File: config.mk
export PLATFORM = ihp-sg13g2
export DESIGN_NAME = score_keeper_flat
export DESIGN_NICKNAME = d
export VERILOG_FILES = /design/src/rtl/score_keeper_if.sv /design/src/rtl/score_keeper.sv /design/src/flat_wrapper.sv
export SDC_FILE = /design/constraint.sdc
export NUM_CORES = 1
export LEC_CHECK = 0
export ABC_AREA = 1
export BUFFER_PORTS_ARGS = -buffer_cell sg13g2_buf_4
export CELL_PAD_IN_SITES_DETAIL_PLACEMENT = 0
export CELL_PAD_IN_SITES_GLOBAL_PLACEMENT = 1
export CORE_MARGIN = 24
export CORE_UTILIZATION = 40
export CTS_CLUSTER_DIAMETER = 60
export DETAILED_ROUTE_END_ITERATION = 10
export GPL_ROUTABILITY_DRIVEN = 0
export GPL_TIMING_DRIVEN = 0
export PLACE_DENSITY_LB_ADDON = 0.08
export SKIP_LAST_GASP = 1
export SLEW_MARGIN = 25
export SYNTH_ARGS = -nofsm -noshare
export SYNTH_HDL_FRONTEND = slang
export SYNTH_SLANG_ARGS = --single-unit
export TNS_END_PERCENT = 5
File: constraint.sdc
create_clock -name clock -period 2.9 [get_ports clock]
set_clock_uncertainty 0.1 [all_clocks]
set_input_delay 0.58 -clock clock [delete_from_list [all_inputs] [get_ports clock]]
set_output_delay 0.58 -clock clock [all_outputs]
set_load 0.01 [all_outputs]
File: src/rtl/score_keeper_if.sv
// Board2 score keeper bus: player/start inputs and the four-digit display outputs.
interface score_keeper_if;
   logic       start;
   logic       pointP1;
   logic       pointP2;
   logic [3:0] scoreP1Tens;
   logic [3:0] scoreP1Ones;
   logic [3:0] scoreP2Tens;
   logic [3:0] scoreP2Ones;
   logic [3:0] digitEnable;
   logic [1:0] gameState;
   logic [1:0] winner;

   modport master (
      output start, pointP1, pointP2,
      input  scoreP1Tens, scoreP1Ones, scoreP2Tens, scoreP2Ones,
      input  digitEnable, gameState, winner
   );

   modport slave (
      input  start, pointP1, pointP2,
      output scoreP1Tens, scoreP1Ones, scoreP2Tens, scoreP2Ones,
      output digitEnable, gameState, winner
   );
endinterface

File: src/rtl/score_keeper.sv
// Match score and game-state keeper: edge-detected point events, two-digit BCD
// scores, IDLE/PLAY/OVER match FSM with win rule, and winner-digit blinking.
module score_keeper #(
   parameter int unsigned WIN_SCORE    = 11,
   parameter int unsigned WIN_BY_TWO   = 1,
   parameter int unsigned BLINK_CYCLES = 25_000_000
) (
   input logic           clock,
   input logic           reset,
   score_keeper_if.slave bus
);
   localparam int unsigned DIGIT_W = 4;
   localparam int unsigned VAL_W   = 7;
   localparam int unsigned CMP_W   = 8;
   localparam int unsigned CNT_W   = (BLINK_CYCLES > 2) ? $clog2(BLINK_CYCLES) : 1;

   typedef enum logic [1:0] {
      IDLE = 2'b00,
      PLAY = 2'b01,
      OVER = 2'b10
   } state_t;

   state_t             state;
   logic               s_start, p_start, s_p1, p_p1, s_p2, p_p2;
   logic [DIGIT_W-1:0] p1_tens, p1_ones, p2_tens, p2_ones;
   logic [3:0]         digit_en;
   logic [1:0]         win_who;
   logic [CNT_W-1:0]   blink_cnt;

   logic               start_ev, p1_ev, p2_ev;
   logic [VAL_W-1:0]   p1_val, p2_val;
   logic               p1_win, p2_win;

   assign start_ev = s_start & ~p_start;
   assign p1_ev    = s_p1 & ~p_p1;
   assign p2_ev    = s_p2 & ~p_p2;

   assign p1_val = VAL_W'(p1_tens) * VAL_W'(10) + VAL_W'(p1_ones);
   assign p2_val = VAL_W'(p2_tens) * VAL_W'(10) + VAL_W'(p2_ones);

   // Win rule on registered scores; 99 wins regardless of lead
   always_comb begin
      p1_win = 1'b0;
      p2_win = 1'b0;
      if (p1_val == VAL_W'(99)) begin
         p1_win = 1'b1;
      end else if (p1_val >= VAL_W'(WIN_SCORE)) begin
         p1_win = (WIN_BY_TWO == 0) ||
                  (CMP_W'(p1_val) >= CMP_W'(p2_val) + CMP_W'(2));
      end
      if (p2_val == VAL_W'(99)) begin
         p2_win = 1'b1;
      end else if (p2_val >= VAL_W'(WIN_SCORE)) begin
         p2_win = (WIN_BY_TWO == 0) ||
                  (CMP_W'(p2_val) >= CMP_W'(p1_val) + CMP_W'(2));
      end
   end

   // Saturating two-digit BCD increment, returns {tens, ones}
   function automatic logic [2*DIGIT_W-1:0] bcd_inc(input logic [DIGIT_W-1:0] tens,
                                                    input logic [DIGIT_W-1:0] ones);
      logic [2*DIGIT_W-1:0] r;
      r = {tens, ones};
      if (tens == DIGIT_W'(9) && ones == DIGIT_W'(9)) begin
         r = {tens, ones};
      end else if (ones == DIGIT_W'(9)) begin
         r = {tens + DIGIT_W'(1), DIGIT_W'(0)};
      end else begin
         r = {tens, ones + DIGIT_W'(1)};
      end
      return r;
   endfunction

   always_ff @(posedge clock or posedge reset) begin
      if (reset) begin
         state     <= IDLE;
         s_start   <= 1'b0;
         p_start   <= 1'b0;
         s_p1      <= 1'b0;
         p_p1      <= 1'b0;
         s_p2      <= 1'b0;
         p_p2      <= 1'b0;
         p1_tens   <= '0;
         p1_ones   <= '0;
         p2_tens   <= '0;
         p2_ones   <= '0;
         digit_en  <= 4'b1111;
         win_who   <= 2'b00;
         blink_cnt <= '0;
      end else begin
         s_start <= bus.start;
         p_start <= s_start;
         s_p1    <= bus.pointP1;
         p_p1    <= s_p1;
         s_p2    <= bus.pointP2;
         p_p2    <= s_p2;

         case (state)
            IDLE: begin
               if (start_ev) begin
                  p1_tens  <= '0;
                  p1_ones  <= '0;
                  p2_tens  <= '0;
                  p2_ones  <= '0;
                  win_who  <= 2'b00;
                  digit_en <= 4'b1111;
                  state    <= PLAY;
               end
            end
            PLAY: begin
               // A decided match freezes scores before any further point lands
               if (p1_win || p2_win) begin
                  state     <= OVER;
                  win_who   <= p1_win ? 2'b01 : 2'b10;
                  blink_cnt <= '0;
                  digit_en  <= 4'b1111;
               end else if (p1_ev && !p2_ev) begin
                  {p1_tens, p1_ones} <= bcd_inc(p1_tens, p1_ones);
               end else if (p2_ev && !p1_ev) begin
                  {p2_tens, p2_ones} <= bcd_inc(p2_tens, p2_ones);
               end
            end
            OVER: begin
               if (start_ev) begin
                  p1_tens   <= '0;
                  p1_ones   <= '0;
                  p2_tens   <= '0;
                  p2_ones   <= '0;
                  win_who   <= 2'b00;
                  digit_en  <= 4'b1111;
                  blink_cnt <= '0;
                  state     <= PLAY;
               end else if (blink_cnt == CNT_W'(BLINK_CYCLES - 1)) begin
                  blink_cnt <= '0;
                  if (win_who == 2'b01) begin
                     digit_en[3:2] <= ~digit_en[3:2];
                  end else begin
                     digit_en[1:0] <= ~digit_en[1:0];
                  end
               end else begin
                  blink_cnt <= blink_cnt + CNT_W'(1);
               end
            end
            default: state <= IDLE;
         endcase
      end
   end

   assign bus.scoreP1Tens = p1_tens;
   assign bus.scoreP1Ones = p1_ones;
   assign bus.scoreP2Tens = p2_tens;
   assign bus.scoreP2Ones = p2_ones;
   assign bus.digitEnable = digit_en;
   assign bus.gameState   = state;
   assign bus.winner      = win_who;
endmodule

File: src/flat_wrapper.sv
// flat-port wrapper written by rule: the top's interface ports become plain ports
module score_keeper_flat 
#(
   parameter int unsigned WIN_SCORE    = 11,
   parameter int unsigned WIN_BY_TWO   = 1,
   parameter int unsigned BLINK_CYCLES = 25_000_000
)
  (clock, reset, bus_start, bus_pointP1, bus_pointP2, bus_scoreP1Tens, bus_scoreP1Ones, bus_scoreP2Tens, bus_scoreP2Ones, bus_digitEnable, bus_gameState, bus_winner);
  score_keeper_if bus_i ();
  input logic clock;
  input logic reset;
  input wire logic [$bits(bus_i.start)-1:0] bus_start;
  input wire logic [$bits(bus_i.pointP1)-1:0] bus_pointP1;
  input wire logic [$bits(bus_i.pointP2)-1:0] bus_pointP2;
  output wire logic [$bits(bus_i.scoreP1Tens)-1:0] bus_scoreP1Tens;
  output wire logic [$bits(bus_i.scoreP1Ones)-1:0] bus_scoreP1Ones;
  output wire logic [$bits(bus_i.scoreP2Tens)-1:0] bus_scoreP2Tens;
  output wire logic [$bits(bus_i.scoreP2Ones)-1:0] bus_scoreP2Ones;
  output wire logic [$bits(bus_i.digitEnable)-1:0] bus_digitEnable;
  output wire logic [$bits(bus_i.gameState)-1:0] bus_gameState;
  output wire logic [$bits(bus_i.winner)-1:0] bus_winner;
  assign bus_i.start = bus_start;
  assign bus_i.pointP1 = bus_pointP1;
  assign bus_i.pointP2 = bus_pointP2;
  assign bus_scoreP1Tens = bus_i.scoreP1Tens;
  assign bus_scoreP1Ones = bus_i.scoreP1Ones;
  assign bus_scoreP2Tens = bus_i.scoreP2Tens;
  assign bus_scoreP2Ones = bus_i.scoreP2Ones;
  assign bus_digitEnable = bus_i.digitEnable;
  assign bus_gameState = bus_i.gameState;
  assign bus_winner = bus_i.winner;
  score_keeper #(.WIN_SCORE(WIN_SCORE), .WIN_BY_TWO(WIN_BY_TWO), .BLINK_CYCLES(BLINK_CYCLES)) u_core (.clock(clock), .reset(reset), .bus(bus_i));
endmodule
* Word level (Yosys, flattened, before mapping)
Index checks and enable logic that the tools add are counted.
** Word-level totals
- Flip-flop bits (word level) :: 55
- Input bits :: 5
- Output and inout bits :: 24
- Word-level logic and storage cells :: 124
** Cells by class
- $add $sub $neg :: 9
- $mul :: 2
- Magnitude comparators :: 4
- Equality and inequality tests :: 24
- Mux-type cells :: 41
- Bitwise logic cells :: 8
- Reductions and logical operators :: 21
** Operators by type and width (count)
- 25-bit two-way mux :: 3
- 4-bit two-way mux :: 15
- 25-bit one-hot mux with 2 select lines :: 1
- 8-bit two-way mux :: 4
- 4-bit one-hot mux with 2 select lines :: 4
- 25-bit by 1-bit adder with 25-bit output, second input constant :: 1
- 25-bit equality test, second input constant :: 1
- 4-bit by 1-bit adder with 4-bit output, second input constant :: 4
- 7-bit by 2-bit adder with 8-bit output, second input constant :: 2
- 4-bit equality test, second input constant :: 4
- 7-bit by 8-bit >= comparator with 1-bit output :: 2
- 5-bit AND reduction :: 3
- 7-bit by 4-bit adder with 7-bit output :: 2
- 7-bit equality test, second input constant :: 2
- 7-bit by 4-bit >= comparator with 1-bit output, second input constant :: 2
- 2-bit two-way mux :: 7
- 2-bit by 1-bit inequality test with 1-bit output, second input constant :: 7
- 4-bit by 3-bit multiplier with 6-bit output, second input constant :: 2
- 4-bit one-hot mux with 3 select lines :: 1
- 6-bit AND reduction :: 2
- 2-bit inequality test, second input constant :: 4
- 2-bit one-hot mux with 2 select lines :: 2
- 7-bit AND reduction :: 1
- 3-bit by 1-bit inequality test with 1-bit output, second input constant :: 2
- other kinds (16) :: 31

* Longest topological paths before layout
Gate-level depths: netlist (run 1).
- Depth in word-level cells :: 9
- Mapped depth :: 24
- Mapped depth without buffers :: 22

* Worst setup path before layout (run 1)
No wires, ideal clock.
- Path type :: reg-to-reg
- Start point :: register u_core.p2_ones[1], in the netlist u_core.bus.scoreP2Ones[1]
- End point :: register u_core.blink_cnt[15]
- Library setup time :: 0.127 ns
- Arrival :: 1.803 ns
- Required time :: 2.673 ns
- Slack :: 0.871 ns
- Cell stages (with the launch flop) :: 22
- Path buffers :: 3
- Period minus slack after synthesis :: 2.029 ns
- Path through :: dfrbpq_1 -> buf_8 -> nand2_1 -> o21ai_1 -> nand2_1 -> nand2_1 -> nand2_1 -> xor2_1 -> nand2_1 -> nand2_1 -> nand2_1 -> nand2_1 -> nand2b_1 -> nor2_1 -> nor2_1 -> nor2b_2 -> nand2_1 -> nand2_1 -> buf_8 -> nand2_2 -> buf_8 -> o21ai_1
** On the way
- Longest elaborated chain between the ends :: 8
- Elaborated cells between the ends (all ways) :: 13
- Classes of those cells :: add/sub (2); order compare (3); eq/ne (2); mux (4); reduce/logical (2)
** Ends and longest elaborated chain
- start, declared :: line score_keeper.sv:25 : logic [DIGIT_W-1:0] p1_tens, p1_ones, p2_tens, p2_ones;
- start signal, assigned :: line score_keeper.sv:120 : {p2_tens, p2_ones} <= bcd_inc(p2_tens, p2_ones);
- 7-bit by 4-bit adder with 7-bit output * :: line score_keeper.sv:39 : assign p2_val = VAL_W'(p2_tens) * VAL_W'(10) + VAL_W'(p2_ones);
- 7-bit by 2-bit adder with 8-bit output :: line score_keeper.sv:49 : (CMP_W'(p1_val) >= CMP_W'(p2_val) + CMP_W'(2));
- 7-bit by 8-bit >= comparator with 1-bit output :: line score_keeper.sv:49
- 1-bit two-way mux :: line score_keeper.sv:47 : end else if (p1_val >= VAL_W'(WIN_SCORE)) begin
- 1-bit two-way mux :: line score_keeper.sv:45 : if (p1_val == VAL_W'(99)) begin
- 1-bit logical OR * :: line score_keeper.sv:112 : if (p1_win || p2_win) begin
- 2-bit by 1-bit inequality test with 1-bit output (no line) *
- 2-bit AND reduction (no line) *
- end signal, assigned :: line score_keeper.sv:141 : blink_cnt <= blink_cnt + CNT_W'(1);
- end, declared :: line score_keeper.sv:28 : logic [CNT_W-1:0] blink_cnt;
Every way passes the cells marked *; elsewhere a longest branch is shown, timed or not.
A chain may end at the register's enable or synchronous reset.

* Worst setup path after layout (run 1)
- Start point :: register u_core.p1_tens[0], in the netlist u_core.bus.scoreP1Tens[0]
- End point :: register u_core.p1_tens[2], in the netlist u_core.bus.scoreP1Tens[2]
** On the way
- Longest elaborated chain between the ends :: 9
- Elaborated cells between the ends (all ways) :: 23
- Classes of those cells :: add/sub (3); mul (1); order compare (3); eq/ne (4); mux (9); reduce/logical (3)
** Ends and longest elaborated chain
- start, declared :: line score_keeper.sv:25
- start signal, assigned :: line score_keeper.sv:118 : {p1_tens, p1_ones} <= bcd_inc(p1_tens, p1_ones);
- 4-bit by 3-bit multiplier with 6-bit output :: line score_keeper.sv:38 : assign p1_val = VAL_W'(p1_tens) * VAL_W'(10) + VAL_W'(p1_ones);
- 7-bit by 4-bit adder with 7-bit output :: line score_keeper.sv:38
- 7-bit by 2-bit adder with 8-bit output :: line score_keeper.sv:55 : (CMP_W'(p2_val) >= CMP_W'(p1_val) + CMP_W'(2));
- 7-bit by 8-bit >= comparator with 1-bit output :: line score_keeper.sv:55
- 1-bit two-way mux :: line score_keeper.sv:53 : end else if (p2_val >= VAL_W'(WIN_SCORE)) begin
- 1-bit two-way mux :: line score_keeper.sv:51 : if (p2_val == VAL_W'(99)) begin
- 1-bit logical OR :: line score_keeper.sv:112
- 2-bit inequality test (no line)
- 6-bit AND reduction (no line)
Parallel ways exist; a longest one is shown, timed or not. The select of a mux whose other input is x is not followed.

==> reports/results.ini, run 1 <==
[placed_design]
place.port_buffers = 28
postPlaceCellArea_sq_mm = 0.00754
place_hpwl_microns = 10700

[setup_path]
r2r_setup_slack_ps = 340
cp-end-kind = flip-flop
worst-setup-path-type = flip-flop to flip-flop
worstPathRequired_ps = 2920
arrival_ps = 2570
rr_startpoint = u_core.bus.scoreP1Tens[0]$_DFFE_PP0P_
crit_path_max_fanout = 8
critPathLaunchType = flip-flop
ff2ff_path_depth = 23
r2r-end = u_core.bus.scoreP1Tens[2]$_DFFE_PP0P_

[timing]
rsz0062_at_grt = no
min_period_ps = 2560
setup_violations = 0
worst_slew_pin_slew_ps = 277
max_freq_mhz = 391
relSlewSlack = 0.890
finalHoldViolCount = 0
drv_fanout = 0
maxSlewViolCount = 0
finalCritPeriodShare = 0.881

[clocking]
cts.htree.levels = 3
cts_inserted_buffers = 9
cts_sinks = 55
clock_latency_ps = 240
clkTransAtPathRegs_ps = 50
cts_root_buf = buf_4
cts_buffer_depth = 2
tritoncts = built

[power]
comb_power_share = 0.311
totalPowerFinal_mw = 2.09
sw_frac_of_total = 0.276
power_frac_seq = 0.555
clockPowerShare = 0.135
peakVddDrop_mv = 5.86
p_switching_mw = 0.577
p_leak_nw = 596
p_per_area_mw_per_mm2 = 268
p_int_mw = 1.51

[yosys]
yosysWarnings = 1
yosysTopAreaCell = dfrbpq_1
synth_cell_types = 28
synth_top_area_share = 0.386
mappedNetlistArea_sq_mm = 0.00699
ys_seq_elements = 55
synthesis.nets = 551
syn_inst = 546
synth_area_leaders = dfrbpq_1 (39%), nand2_1 (15%), nand3_1 (7.4%), o21ai_1 (5.5%), xnor2_1 (5.2%)
ys_seq_area_frac = 0.386
avgSynthCellArea_sq_um = 12.8

[min_path]
min_path_type = flip-flop to flip-flop
hold-path-endpoint = u_core.p_p1$_DFF_PP0_
holdPathStages = 0
min_from = u_core.s_p1$_DFF_PP0_

[flow_run]
maxCapViolCount = 0

[floorplanning]
die_area_sq_mm = 0.0325
dieWidth_microns = 180
num_io_pins = 29
die_h_microns = 180
core_sq_mm = 0.0170
initial_core_util = 0.412
core.rowCount = 34
taps = 0

[route]
wl_microns = 13400
ant_nets = 0
wl_per_cell_microns = 21.8
dr.pass1.iters = 4
vias_per_cell = 5.65
drc_errors = 0
dr_total_vias = 3473
drtIter0Drc = 123

[status]
status = finished, final reports clean

[layout]
seqCellArea_sq_mm = 0.00269
multi_input_area_sq_mm = 0.00363
antenna_cells = 0
design_area_sq_mm = 0.00778
syn2layout_area_growth_pct = 11.3
fillers = 1102
layout-drive-gt1-share = 0.124
layout.nets = 621

[global_route]
grt_max_degree = 9
grt_pass1_vias = 3513
antenna_found_initial = 0
grt_usage = 0.0560
grt_pass1_wl_microns = 22000
gr-total-overflow = 0

==> synthesized netlist by cell type, drive strengths merged <==
master	count
nor3	7
and2	4
nor2	44
nand3b	8
a21o	2
nor4	4
nor2b	4
o21ai	42
buf	25
xor2	11
xnor2	25
nand4	14
inv	62
a22oi	1
a21oi	17
nand3	57
or2	1
nand2	150
dfrbpq	55
nand2b	13
==> power groups by stage <==
| stage | sequential (mW) | clock (mW) | combinational (mW) |
|---|---|---|---|
| 2_1_floorplan | 1.18 | 0 | 0.437 |
| 3_3_place_gp | 1.17 | 0 | 0.630 |
| 3_5_place_dp | 1.17 | 0 | 0.649 |
| 4_1_cts | 1.16 | 0.298 | 0.652 |
| 5_1_grt | 1.16 | 0.322 | 0.737 |
| 6_report | 1.16 | 0.281 | 0.648 |
==> sequential cells by signal, indices dropped and copies added (netlist names), 2 cells and up <==
name / count
u_core.blink_cnt: 25
u_core.bus.digitEnable: 4
u_core.bus.scoreP1Ones: 4
u_core.bus.scoreP1Tens: 4
u_core.bus.scoreP2Ones: 4
u_core.bus.scoreP2Tens: 4
u_core.bus.gameState: 2
u_core.bus.winner: 2
==> worst max-delay path, stage by stage (launching register included) <==
cell,delay (ps)
dfrbpq_1,210
buf_8,80
buf_2,110
nand2_1,100
o21ai_1,140
nand2_1,70
nand2_1,70
nand2_1,80
xnor2_1,180
nand2_1,90
nand2_1,80
nand2_1,40
nand2_1,50
nor2_1,70
nand2_1,70
a21oi_2,110
nand2_1,70
nand2_1,60
buf_8,80
buf_4,120
buf_4,120
buf_2,140
nand4_1,120
nand2_1,60
==> worst max path at each step <==
| stage | start | slack (ps) | cells past startpoint | to |
|---|---|---|---|---|
| finish | u_core.bus.scoreP1Tens[0]$_DFFE_PP0P_ | 340 | 23 | u_core.bus.scoreP1Tens[2]$_DFFE_PP0P_ |
| global route | u_core.bus.scoreP1Tens[0]$_DFFE_PP0P_ | 30 | 22 | u_core.bus.scoreP1Tens[2]$_DFFE_PP0P_ |
| CTS | u_core.bus.scoreP1Tens[0]$_DFFE_PP0P_ | -60 | 20 | u_core.blink_cnt[15]$_DFFE_PP0P_ |
| detailed placement | u_core.bus.scoreP1Tens[0]$_DFFE_PP0P_ | -180 | 20 | u_core.bus.scoreP1Tens[2]$_DFFE_PP0P_ |
| global placement | u_core.bus.scoreP1Tens[0]$_DFFE_PP0P_ | 530 | 17 | u_core.blink_cnt[15]$_DFFE_PP0P_ |
| floorplan | u_core.bus.scoreP2Ones[1]$_DFFE_PP0P_ | 870 | 21 | u_core.blink_cnt[15]$_DFFE_PP0P_ |
==> kinds of logic (layout without fill, tap and decap cells) <==
| group | Yosys count | in the layout | synth area share |
|---|---|---|---|
| AOI/OAI and AO/OA | 62 | 62 | 0.0818 |
| xor gates and xnor gates | 36 | 36 | 0.0748 |
| buffers and inverters | 87 | 156 | 0.0956 |
| DFF | 55 | 55 | 0.386 |
| and+or+nand+nor | 306 | 306 | 0.362 |
==> placed cells by master, fill, tap and decap left out, types with 3 or more instances in the layout <==
| master | netlist | routed |
|---|---|---|
| a21oi_1 | 17 | 16 |
| and2_1 | 4 | 4 |
| buf_1 | 8 | 33 |
| buf_2 | 6 | 11 |
| buf_4 | 5 | 43 |
| buf_8 | 6 | 6 |
| dfrbpq_1 | 55 | 55 |
| inv_1 | 60 | 61 |
| nand2_1 | 146 | 145 |
| nand2_2 | 4 | 5 |
| nand2b_1 | 13 | 13 |
| nand3_1 | 57 | 57 |
| nand3b_1 | 8 | 8 |
| nand4_1 | 14 | 14 |
| nor2_1 | 39 | 39 |
| nor2_2 | 5 | 5 |
| nor2b_1 | 3 | 3 |
| nor3_1 | 6 | 6 |
| nor4_1 | 4 | 4 |
| o21ai_1 | 42 | 42 |
| xnor2_1 | 25 | 25 |
| xor2_1 | 11 | 11 |
==> routing by layer <==
layer	part of all wire	GRT usage	vias to the layer above	routed length [microns]
Metal1	-	-	1934	-
Metal2	0.59	0.147	1522	7910
Metal3	0.40	0.0841	17	5400
Metal4	0.0061	0	0	81
Metal5	0	0	-	0
==> layout make-up <==
cell class                 instances  area share
multi-input combinational        404       0.467
sequential                        55       0.346
timing repair buffer              59      0.0833
inverter                          62      0.0438
buffer                            25      0.0420
clock buffer                       9      0.0168
clock inverter                     1    0.000700
==> per-stage QoR <==
| stage | instances | utilization | worst slack, ps | hold slack [ps] | TNS [ps] |
|---|---|---|---|---|---|
| after global routing | 615 | 0.459 | 29.6 | 119 | 0 |
| after floorplan | 546 | - | 871 | 91.1 | 0 |
| final | 615 | 0.459 | 344 | 112 | 0 |
| after global placement | 574 | 0.436 | 534 | 93.5 | 0 |
| after detailed placement | 594 | 0.444 | -181 | 99.8 | -3220 |
| after CTS | 604 | 0.453 | -57.5 | 116 | -383 |
==> what timing repair did <==
action / in CTS / in global routing
hold buffers: 0 / 0
pin swaps: 0 / 5
setup buffers: 0 / 11
endpoints found under the setup margin: 24 / 42
gates resized for setup: 2 / 7
Note: power is estimated with default switching activity, not from simulation.
==> inputs of run 2 (changes only) <==
- GPL_TIMING_DRIVEN: 0 -> 1
- HOLD_SLACK_MARGIN: unset -> 0.12
==> reports/results.ini, run 2 (synthesis results as in run 1) <==
[status]
status = finished, final reports clean

[clocking]
clkTransAtPathRegs_ps = 50
cts_buffer_depth = 2
cts_root_buf = buf_4
post-cts-setup-buffers = 0
clock_latency_ps = 230
cts.htree.levels = 3
cts_inserted_buffers = 9
tritoncts = built
cts_sinks = 55

[floorplanning]
core_sq_mm = 0.0170
core.rowCount = 34
die_h_microns = 180
dieWidth_microns = 180
die_area_sq_mm = 0.0325
taps = 0
num_io_pins = 29
initial_core_util = 0.412

[global_route]
grt_max_degree = 9
grt_pass1_wl_microns = 21700
antenna_found_initial = 0
gr-total-overflow = 0
grt_usage = 0.0547
grt_pass1_vias = 3585

[layout]
layout-drive-gt1-share = 0.0893
syn2layout_area_growth_pct = 5.76
antenna_cells = 0
post-route-util = 0.436
final_common_cell = nand2_1
fillers = 1101
layout.nets = 588
top_register = u_core.blink_cnt
largest_register_ffs = 25
design_area_sq_mm = 0.00739
fin_cells = 582
final_cell_mix = nand2_1 (146), inv_1 (61), nand3_1 (57)

[route]
drc_errors = 0
drtIter0Drc = 143
wl_microns = 12700
wl_per_cell_microns = 21.9
vias_per_cell = 5.94
ant_nets = 0
dr.pass1.iters = 4
dr_total_vias = 3459

[placed_design]
place_ws_ps = 293
place_hpwl_microns = 10200
place.port_buffers = 28
placed_cells = 570
postPlaceCellArea_sq_mm = 0.00722

[setup_path]
critPathLaunchType = flip-flop
r2r_setup_slack_ps = 360
worst-setup-path-type = flip-flop to flip-flop
crit_path_max_fanout = 8
cp-startpoint = u_core.bus.scoreP1Tens[1]$_DFFE_PP0P_
arrival_ps = 2560
worstPathRequired_ps = 2920
cp-end-kind = flip-flop
rr_startpoint = u_core.bus.scoreP1Tens[1]$_DFFE_PP0P_

[timing]
layout_setup_ws_ps = 358
rsz0062_at_grt = no
min_period_ps = 2540
maxSlewViolCount = 0
drv_fanout = 0
setup_violations = 0
max_freq_mhz = 393
hold_ws_ps = 140
worst_slew_pin_slew_ps = 354
finalCritPeriodShare = 0.876
relSlewSlack = 0.859
finalHoldViolCount = 0
tns_ps = 0

[flow_run]
maxCapViolCount = 0

[power]
totalPowerFinal_mw = 2.02
peakVddDrop_mv = 5.42
p_leak_nw = 617
p_per_area_mw_per_mm2 = 273

[min_path]
min_path_type = flip-flop to flip-flop
min_from = u_core.s_start$_DFF_PP0_

==> run 2: area by class of cell <==
cell class                 instances  area [sq um]  share of cell area
inverter                          62           341              0.0462
clock buffer                       9           131              0.0177
timing repair buffer              51           593              0.0803
multi-input combinational        404          3630               0.491
clock inverter                     1          5.44            0.000737
sequential                        55          2690               0.365
==> run 2: timing repair <==
item                       4_1_cts  5_1_grt
gates resized for setup          0        1
hold buffers                     2        0
setup endpoints to repair        0        8
hold endpoints to repair         2        0
==> run 2: worst max-delay path, stage by stage (launching register included) <==
cell and delay [ps]:
dfrbpq_1 260, buf_1 150, xnor2_1 130, xnor2_1 180
xor2_1 260, nand3b_1 230, xor2_1 160, a21oi_1 90
nor2_1 50, a21oi_1 100, nand2_1 80, nand2_1 140
buf_1 190, nand3_1 180, nand2_1 70, nand2_1 60
==> run 2: path summary, 6_finish.rpt <==
kind                                                          to  cells past startpoint
setup reg to reg           u_core.bus.scoreP2Tens[0]$_DFFE_PP0P_                     15
setup / recovery           u_core.bus.scoreP2Tens[0]$_DFFE_PP0P_                     15
hold / removal                          u_core.p_start$_DFF_PP0_                      0
hold reg to reg                         u_core.p_start$_DFF_PP0_                      0
min in group asynchronous  u_core.bus.digitEnable[2]$_DFFE_PP1P_                      2
max in group asynchronous  u_core.bus.scoreP2Ones[0]$_DFFE_PP0P_                      4
==> run 2: metal layers <==
metal | vias to the layer above | global-route usage | share of wire | wire length [microns]
Metal2 | 1538 | 0.147 | 0.59 | 7450
Metal4 | 0 | 0 | 0.015 | 192
Metal3 | 44 | 0.0793 | 0.40 | 5090
Metal5 | - | 0 | 0 | 0
Metal1 | 1877 | - | - | -
==> run 2: where the power goes <==
part	internal, mW	switching [mW]
clock	0.116	0.166
sequential	1.12	0.0705
combinational	0.222	0.326
total	1.45	0.562
==> inputs of run 3 (changes only) <==
- MAX_ROUTING_LAYER: unset -> Metal4
==> reports/results.ini, run 3 (synthesis results as in run 1) <==
[status]
status = finished, final reports clean

[global_route]
grt_pass1_vias = 3609
grt_max_degree = 9
gr-total-overflow = 0
busiest_layer = Metal2
grt_pass1_wl_microns = 21800
antenna_found_initial = 0
grt_util_metal4 = 0
grt_usage = 0.0763
use_metal3 = 0.0779
grt.metal2_usage = 0.151

[setup_path]
critPathLaunchType = flip-flop
worstPathRequired_ps = 2920
worst-setup-path-type = flip-flop to flip-flop
rr_startpoint = u_core.bus.scoreP1Tens[1]$_DFFE_PP0P_
ff2ff_path_depth = 15
arrival_ps = 2580
crit_path_max_fanout = 8
r2r_setup_slack_ps = 340
r2r-end = u_core.bus.scoreP2Tens[0]$_DFFE_PP0P_
cp-end-kind = flip-flop

[power]
sw_frac_of_total = 0.279
p_per_area_mw_per_mm2 = 273
p_int_mw = 1.46
clockPowerShare = 0.140
p_switching_mw = 0.564
peakVddDrop_mv = 5.63
p_leak_nw = 617
power_frac_seq = 0.588
comb_power_share = 0.272

[route]
wl_microns = 12800
dr.pass1.iters = 4
drc_errors = 0
wl_per_cell_microns = 21.9
ant_nets = 0
dr_total_vias = 3440
vias_per_cell = 5.90
drtIter0Drc = 149

[timing]
maxSlewViolCount = 0
rsz0062_at_grt = no
worst_slew_pin_slew_ps = 344
max_freq_mhz = 391
drv_fanout = 0
relSlewSlack = 0.863
min_period_ps = 2560
finalHoldViolCount = 0
setup_violations = 0
tns_ps = 0
finalCritPeriodShare = 0.883

[clocking]
tritoncts = built
cts_buffer_depth = 2
clkTransAtPathRegs_ps = 50
cts_sinks = 55
cts.htree.levels = 3
clock_latency_ps = 240
cts_root_buf = buf_4
cts_inserted_buffers = 9

[layout]
layout-drive-gt1-share = 0.0909
seqCellArea_sq_mm = 0.00269
syn2layout_area_growth_pct = 5.97
largest_register_ffs = 25
top_register = u_core.blink_cnt
antenna_cells = 0
multi_input_area_sq_mm = 0.00363
fillers = 1100
final_cell_mix = nand2_1 (146), inv_1 (61), nand3_1 (57)
final_common_cell = nand2_1
layout.nets = 589
design_area_sq_mm = 0.00740

[floorplanning]
initial_core_util = 0.412
core.rowCount = 34
die_h_microns = 180
num_io_pins = 29
core_sq_mm = 0.0170
taps = 0
die_area_sq_mm = 0.0325
dieWidth_microns = 180

[placed_design]
postPlaceCellArea_sq_mm = 0.00722
place.port_buffers = 28
place_hpwl_microns = 10200

[min_path]
min_path_type = flip-flop to flip-flop
hold-path-endpoint = u_core.p_start$_DFF_PP0_
min_from = u_core.s_start$_DFF_PP0_
holdPathStages = 0

[flow_run]
maxCapViolCount = 0

==> run 3: layout make-up <==
type	count	area share
multi-input cells	404	0.490
flip-flops and latches	55	0.364
repair buffers	52	0.0821
inverters	62	0.0461
clock buffers	9	0.0176
clock inverters	1	0.000735
==> run 3: repair_timing <==
item,4_1_cts,5_1_grt
setup endpoints to repair,0,8
hold endpoints to repair,2,0
resized for setup,0,1
hold buffers,2,0
setup buffers,0,1
==> run 3: routing by layer <==
layer / part of all wire / routed length, microns / vias up
Metal5: 0 / 0 / -
Metal4: 0.012 / 154 / 0
Metal1: - / - / 1881
Metal2: 0.59 / 7560 / 1524
Metal3: 0.40 / 5060 / 35
==> run 3: per-stage QoR <==
stage / total power [mW] / hold slack, ps / setup slack, ps / utilization / instances
floorplan: 1.61 / 91.1 / 871 / - / 546
global placement: 1.76 / 93.6 / 311 / 0.426 / 570
detailed placement: 1.76 / 96.2 / 293 / 0.426 / 570
CTS: 2.04 / 142 / 274 / 0.436 / 582
global route: 2.15 / 150 / 25.1 / 0.436 / 583
finish: 2.02 / 138 / 340 / 0.436 / 583
==> run 3: how the worst max path moves through the flow <==
stage / from / to / cells after the start / slack, ps
6_report: u_core.bus.scoreP1Tens[1]$_DFFE_PP0P_ / u_core.bus.scoreP2Tens[0]$_DFFE_PP0P_ / 15 / 340
5_1_grt: u_core.bus.scoreP1Tens[1]$_DFFE_PP0P_ / u_core.blink_cnt[15]$_DFFE_PP0P_ / 16 / 30
4_1_cts: u_core.bus.scoreP1Tens[1]$_DFFE_PP0P_ / u_core.bus.scoreP1Tens[0]$_DFFE_PP0P_ / 15 / 270
3_5_place_dp: u_core.bus.scoreP1Tens[1]$_DFFE_PP0P_ / u_core.bus.scoreP1Tens[0]$_DFFE_PP0P_ / 15 / 290
3_3_place_gp: u_core.bus.scoreP1Tens[1]$_DFFE_PP0P_ / u_core.bus.scoreP1Tens[0]$_DFFE_PP0P_ / 15 / 310
2_1_floorplan: u_core.bus.scoreP2Ones[1]$_DFFE_PP0P_ / u_core.blink_cnt[15]$_DFFE_PP0P_ / 21 / 870
==> run 3: power groups by stage <==
| stage | Clock [mW] | Sequential (mW) | Combinational (mW) |
|---|---|---|---|
| after floorplan | 0 | 1.18 | 0.437 |
| after global placement | 0 | 1.20 | 0.556 |
| after detailed placement | 0 | 1.20 | 0.552 |
| after CTS | 0.294 | 1.19 | 0.556 |
| after global routing | 0.317 | 1.20 | 0.630 |
| final | 0.283 | 1.19 | 0.550 |
==> run 3: critical path, cell delays in order, from the launching register on <==
cell and delay [ps]:
dfrbpq_1 260, buf_1 150, xnor2_1 130, xnor2_1 180, xor2_1 270, nand3b_1 240
xor2_1 160, a21oi_1 90, nor2_1 50, a21oi_1 100, nand2_1 80, nand2_1 150
buf_1 190, nand3_1 180, nand2_1 70, nand2_1 60
